### src/rtl/mem_initiator.sv
// Requester for a 64x8 sync-write / comb-read data memory: one load/store at a
// time, direct or pointer-indirect, with a valid/ready response and error flag.
module mem_initiator #(
  parameter int ADDR_W = 6,
  parameter int DATA_W = 8
) (
  input  logic              clk,
  input  logic              rst_n,
  input  logic              req_valid,
  output logic              req_ready,
  input  logic [1:0]        req_op,
  input  logic [ADDR_W-1:0] req_addr,
  input  logic [DATA_W-1:0] req_wdata,
  output logic              rsp_valid,
  input  logic              rsp_ready,
  output logic [DATA_W-1:0] rsp_data,
  output logic              rsp_err,
  output logic              mem_we,
  output logic [ADDR_W-1:0] mem_addr,
  output logic [DATA_W-1:0] mem_data,
  input  logic [DATA_W-1:0] mem_out
);

  typedef enum logic [2:0] {IDLE, PTR, RD, WR, RESP} state_t;

  state_t              state_q;
  logic                is_wr_q;
  logic [ADDR_W-1:0]   addr_q;
  logic [ADDR_W-1:0]   tgt_q;
  logic [DATA_W-1:0]   wdata_q;
  logic [DATA_W-1:0]   rdata_q;
  logic                err_q;
  logic                ptr_bad;

  // Shift form keeps this legal when DATA_W == ADDR_W (no upper bits at all).
  assign ptr_bad = (mem_out >> ADDR_W) != '0;

  always_ff @(posedge clk or negedge rst_n) begin
    if (!rst_n) begin
      state_q <= IDLE;
      is_wr_q <= 1'b0;
      addr_q  <= '0;
      tgt_q   <= '0;
      wdata_q <= '0;
      rdata_q <= '0;
      err_q   <= 1'b0;
    end else begin
      case (state_q)
        IDLE: begin
          if (req_valid) begin
            is_wr_q <= req_op[0];
            addr_q  <= req_addr;
            tgt_q   <= req_addr;
            wdata_q <= req_wdata;
            err_q   <= 1'b0;
            if (req_op[1])      state_q <= PTR;
            else if (req_op[0]) state_q <= WR;
            else                state_q <= RD;
          end
        end
        PTR: begin
          if (ptr_bad) begin
            err_q   <= 1'b1;
            rdata_q <= '0;
            state_q <= RESP;
          end else begin
            tgt_q   <= mem_out[ADDR_W-1:0];
            state_q <= is_wr_q ? WR : RD;
          end
        end
        RD: begin
          rdata_q <= mem_out;
          state_q <= RESP;
        end
        WR: begin
          rdata_q <= wdata_q;
          state_q <= RESP;
        end
        RESP: begin
          if (rsp_ready) begin
            err_q   <= 1'b0;
            state_q <= IDLE;
          end
        end
        default: state_q <= IDLE;
      endcase
    end
  end

  // Everything below decodes registered state only, so reset drops mem_we at once.
  assign req_ready = (state_q == IDLE);
  assign rsp_valid = (state_q == RESP);
  assign rsp_data  = rsp_valid ? rdata_q : '0;
  assign rsp_err   = rsp_valid & err_q;
  assign mem_we    = (state_q == WR);
  assign mem_data  = (state_q == WR) ? wdata_q : '0;
  assign mem_addr  = (state_q == PTR) ? addr_q :
                     ((state_q == RD) || (state_q == WR)) ? tgt_q : '0;

endmodule

### config.mk
export PLATFORM = ihp-sg13g2
export DESIGN_NAME = mem_initiator
export DESIGN_NICKNAME = d
export VERILOG_FILES = /design/src/rtl/mem_initiator.sv
export SDC_FILE = /design/constraint.sdc
export NUM_CORES = 1
export LEC_CHECK = 0
export BUFFER_PORTS_ARGS = -buffer_cell sg13g2_buf_1
export CORE_UTILIZATION = 30
export DETAILED_ROUTE_END_ITERATION = 12
export SLEW_MARGIN = 30
export SYNTH_ARGS = -nofsm -noshare
export SYNTH_HDL_FRONTEND = slang
export SYNTH_SLANG_ARGS = --single-unit
### constraint.sdc
create_clock -name clk -period 1.28 [get_ports clk]
set_input_delay 0.128 -clock clk [delete_from_list [all_inputs] [get_ports clk]]
set_output_delay 0.128 -clock clk [all_outputs]
set_load 0.01 [all_outputs]
======== Word level (Yosys, flattened, before mapping) ========
Cells that the tools add are included.
Widths: inputs -> output; s select.
word-level totals
  memories kept ........................... 0
  bits of input ports ..................... 28
  memory bits (read-only) ................. 0
  output and inout bits ................... 26
  bits in latches ......................... 0
  memory bits (writable) .................. 0
  flip-flop bits (word level) ............. 33
operators by class
  shift-type cells ........................ 0
  equal/unequal tests ..................... 8
  divide/modulo/power cells ............... 0
  reduce and logical (&&, ||, !) cells .... 12
  $mul .................................... 0
  add/sub/neg operators ................... 0
  mux-type cells .......................... 20
  bitwise operators ....................... 1
  $lt $le $gt $ge ......................... 0
operators by type and width
  cell                count
  $mux 6              4
  $mux 8              3
  $pmux 8 s3          1
  $pmux 3 s4          1
  $pmux 6 s2          1
  $mux 3              3
  $reduce_bool 8->1   1
  $eq 3x2->1 const B  2
  $ne 2x2->1 const B  3
  $reduce_and 2->1    3
  $reduce_bool 3->1   2
  $mux 1              5
  $reduce_and 4->1    1
  $eq 3x1->1 const B  1
  $eq 3x3->1 const B  1
  $logic_not 3->1     1
  $pmux 1 s3          1
  $reduce_and 3->1    1
  $mux 2              1
  $ne 2x1->1 const B  1
  $reduce_bool 2->1   1
  $reduce_or 2->1     1
  $and 1x1->1         1
  $logic_or 1x1->1    1

======== Longest topological paths before layout ========
  depth in word-level cells ............... 4
  mapped depth ............................ 5
  depth with buffers taken out ............ 4

======== Least setup slack after synthesis ========
OpenSTA, ideal clock, no wires.
  path type ............................... register to register
  start point ............................. register state_q[0]
  end point ............................... register wdata_q[0]
  stages on the path, launching flop included .. 6
  data required time ...................... 1158 ps
  arrival ................................. 885 ps
  setup slack ............................. 274 ps
  cell sequence ........................... dfrbpq_1 > nor3_2 > and2_1 > buf_8 > buf_16 > mux2_1
between the ends
  longest elaborated chain between the ends .. 2
ends and longest elaborated chain
  element                            line  RTL
  start, declared                    26    state_t state_q;
  start signal, assigned             68    state_q <= is_wr_q ? WR : RD;
  $logic_not 3->1                    n/a
  net req_ready                      10    output logic req_ready,
  $reduce_and 2->1 (no source line)  n/a
  end signal, assigned               54    wdata_q <= req_wdata;
  end, declared                      30    logic [DATA_W-1:0] wdata_q;
The timed path passes the listed nets, and every way through them passes these cells.
A chain may end at the register's enable or synchronous reset.

======== Final worst setup path ========
  start point ............................. register state_q[1]
  end point ............................... output mem_addr[1]
between the ends
  longest elaborated chain between the ends .. 4
  elaborated cells on any way between the ends .. 6
  classes of those cells .................. eq/ne (3); mux (2); reduce/logical (1)
ends and longest elaborated chain
  element           line  RTL
  $eq 3x2->1        98    ((state_q == RD) || (state_q == WR)) ? tgt_q : '0;
  $logic_or 1x1->1  98
  $mux 6            98
  $mux 6 *          97    assign mem_addr = (state_q == PTR) ? addr_q :
  end, declared     19    output logic [ADDR_W-1:0] mem_addr,
Every way passes the cells marked *; elsewhere a longest branch is shown, timed or not.

==> results by group <==
Logic synthesis
  – Top FF cell, synth: dfrbpq_1
  – Synth warnings: 1
  – Post-synthesis sequential area ratio: 51.33%
  – Post-Syn Instances: 175
  – Syn Std Cell Area: 0.003150 sq mm
  – Syn nets: 203
  – Library cells used by synthesis: 24
  – Synthesized area per cell: 18.00 sq um
  – Register bit count reported by yosys: 33

Setup path
  – Critical setup path kind: reg -> out
  – Crit path capture type: output pin
  – R2r endpoint: wdata_q[6]
  – CP max FO: 7
  – Critical path required time: 1.15 ns
  – Flop2flop setup slack: 0.22 ns
  – Worst-case reg-to-reg path depth: 5
  – Worst flop-to-flop path startpoint: state_q[0]
  – Critical Path Start Type: register
  – Worst Path Arrival: 1.04 ns

STA
  – Top achievable clock speed: 0.8554 GHz
  – Setup TNS: 0 ns
  – Final Max Tran Viols: 0
  – Final setup margin: 0.1109 ns
  – Slew HR: 91.55%
  – Final hold viol count: 0
  – Crit path time final: 1.169 ns
  – Max-fanout violation count: 0
  – Setup-failing EPs final: 0
  – Worst-margin pin slew: 0.2119 ns
  – Clock Skew: 0.004656 ns
  – Period utilization: 91.33%

Route
  – WL final: 6.652 mm
  – Via density: 5.695
  – Post-DRT Antenna Nets: 0
  – Starting DRT DRC Count: 86
  – Drt first pass iters: 4
  – DR WL/cell: 25.98 microns
  – Number of remaining DRC errors: 0
  – Via count: 1,458

Min path
  – Worst Min Path Start: rsp_ready
  – Min-Delay Endpoint: state_q[2]
  – Hold Path Depth: 2
  – Min-delay worst type: in -> reg

Cells and area
  – Post-route cell area: 0.003718 sq mm
  – Share of cells above drive strength 1: 8.984%
  – Fillers: 665
  – Layout area overhead: 18.03%
  – Core Util, Final: 37.17%
  – Most frequent cells in the layout: 70 x buf_1, 32 x dfrbpq_1, 17 x inv_1, 17 x and2_1, 16 x mux2_1
  – Fin nets: 279
  – Ant diodes: 0
  – Commonest non-fill, non-tap cell in the layout: buf_1

Placed design
  – Placer Congestion: 0.4966
  – Dpl hpwl: 5.423 mm
  – Dpl cell area: 0.003529 sq mm
  – Number of I/O port buffers: 53
  – Post-place setup slack: 0.1938 ns

CTS
  – H-tree Lvls: 3
  – CTS tree: done
  – Clk Latency, worst-skew pair: 0.22 ns
  – Clock sinks: 33
  – Post-CTS Hold Fix Bufs: 0
  – CTS Buffer Depth: 2
  – Root Buffer: buf_4
  – Inserted Clock Buffers: 9
  – Clock transition at path regs: 0.04 ns

Global route
  – First-pass GRT wire length: 10.35 mm
  – Vias in the first global route: 1,562
  – GR Overflow Total: 0
  – Largest net degree at the start of global routing: 9
  – Gr usage total: 5.068%
  – Antenna violations before repair: 0

Floorplan
  – Die Width: 137.5 microns
  – Initial Util: 31.49%
  – Core area: 0.01000 sq mm
  – I/O Pins: 54
  – Row count: 26
  – Chip Height: 137.5 microns
  – Tapcell Cnt: 0
  – Die area: 0.01890 sq mm

Outcome
  – Status: completed

Job
  – Max Cap Viol: 0

Pwr
  – LEAKAGE: 403.5 nW
  – Maximum VDD drop: 0.01538 V
  – Total Power: 0.003867 W
  – Power Density: 1040 mW/mm^2
-- worst max path at each step --
stage | end | start | depth (start not counted)
after global placement | wdata_q[3] | state_q[0] | 5
after global routing | mem_addr[3] | state_q[1] | 6
after floorplan | wdata_q[0] | state_q[0] | 5
final | mem_addr[1] | state_q[1] | 6
after detailed placement | wdata_q[1] | state_q[0] | 5
after CTS | mem_addr[1] | state_q[0] | 6
-- per-stage QoR --
step           hold slack [ns]  instances
6_report               0.07157        256
5_1_grt                0.06334        256
4_1_cts                0.06742        256
3_5_place_dp            0.2951        240
3_3_place_gp            0.2885        240
2_1_floorplan           0.2099        175
-- sequential cells by signal, indices dropped and copies added, names as in the netlist --
signal,count
tgt_q,6
wdata_q,8
addr_q,6
is_wr_q,1
rdata_q,8
err_q,1
state_q,3
-- worst max-delay path: stages (launching register included) --
cell      delay [ns]
dfrbpq_1        0.27
buf_2           0.14
nor2b_1         0.04
buf_2           0.11
a22oi_1         0.12
nor2_1          0.05
buf_1           0.09
-- metal layers --
metal	wire [microns]	vias up	track usage [%]
Metal1	-	788	-
Metal2	3363	638	12.73
Metal3	3104	32	8.111
Metal4	184	0	0
Metal5	0	-	0
-- cells in the mapped netlist, types with 2 or more instances --
| master | n | area (sq um) |
|---|---|---|
| dfrbpq_1 | 33 | 1617 |
| and2_1 | 17 | 154.2 |
| mux2_1 | 16 | 290.3 |
| a21oi_1 | 15 | 136.1 |
| inv_1 | 11 | 59.88 |
| nor2_1 | 11 | 79.83 |
| a21o_1 | 9 | 114.3 |
| nand2_1 | 9 | 65.32 |
| nand2b_1 | 9 | 81.65 |
| a22oi_1 | 7 | 75.94 |
| buf_1 | 7 | 50.80 |
| a221oi_1 | 6 | 87.09 |
| nor4_1 | 6 | 65.32 |
| or2_1 | 4 | 36.29 |
| buf_2 | 3 | 27.22 |
| o21ai_1 | 3 | 27.22 |
| buf_16 | 2 | 90.72 |
-- cells by family (layout without fill, tap and decap cells) --
kind of cell | after synthesis | count (layout) | synth area share, %
compound gates | 40 | 40 | 13.99
buf+inv | 24 | 105 | 8.008
flops | 33 | 33 | 51.33
mux | 16 | 16 | 9.217
simple gates | 62 | 62 | 17.46
-- timing repair --
item	in CTS	in global routing
setup buffers	0	0
pin swaps	0	0
endpoints found under the setup margin	11	17
resized for setup	2	7
-- report_power, final --
group          switching [W]  internal, W
clock network       0.000249     0.000273
logic               0.000522     0.000547
registers           0.000199      0.00208
total               0.000969      0.00290
-- cell type report --
class                           instances  area [sq um]  share of cell area [%]
Sequential cell                        33          1618                   43.53
Multi-Input combinational cell        118          1288                   34.65
Timing Repair Buffer                   78         580.6                   15.62
Clock buffer                            9         130.6                   3.514
Inverter                               11         61.69                   1.659
Clock inverter                          7         38.10                   1.025
No activity file was read; power rests on OpenSTA's default activity.
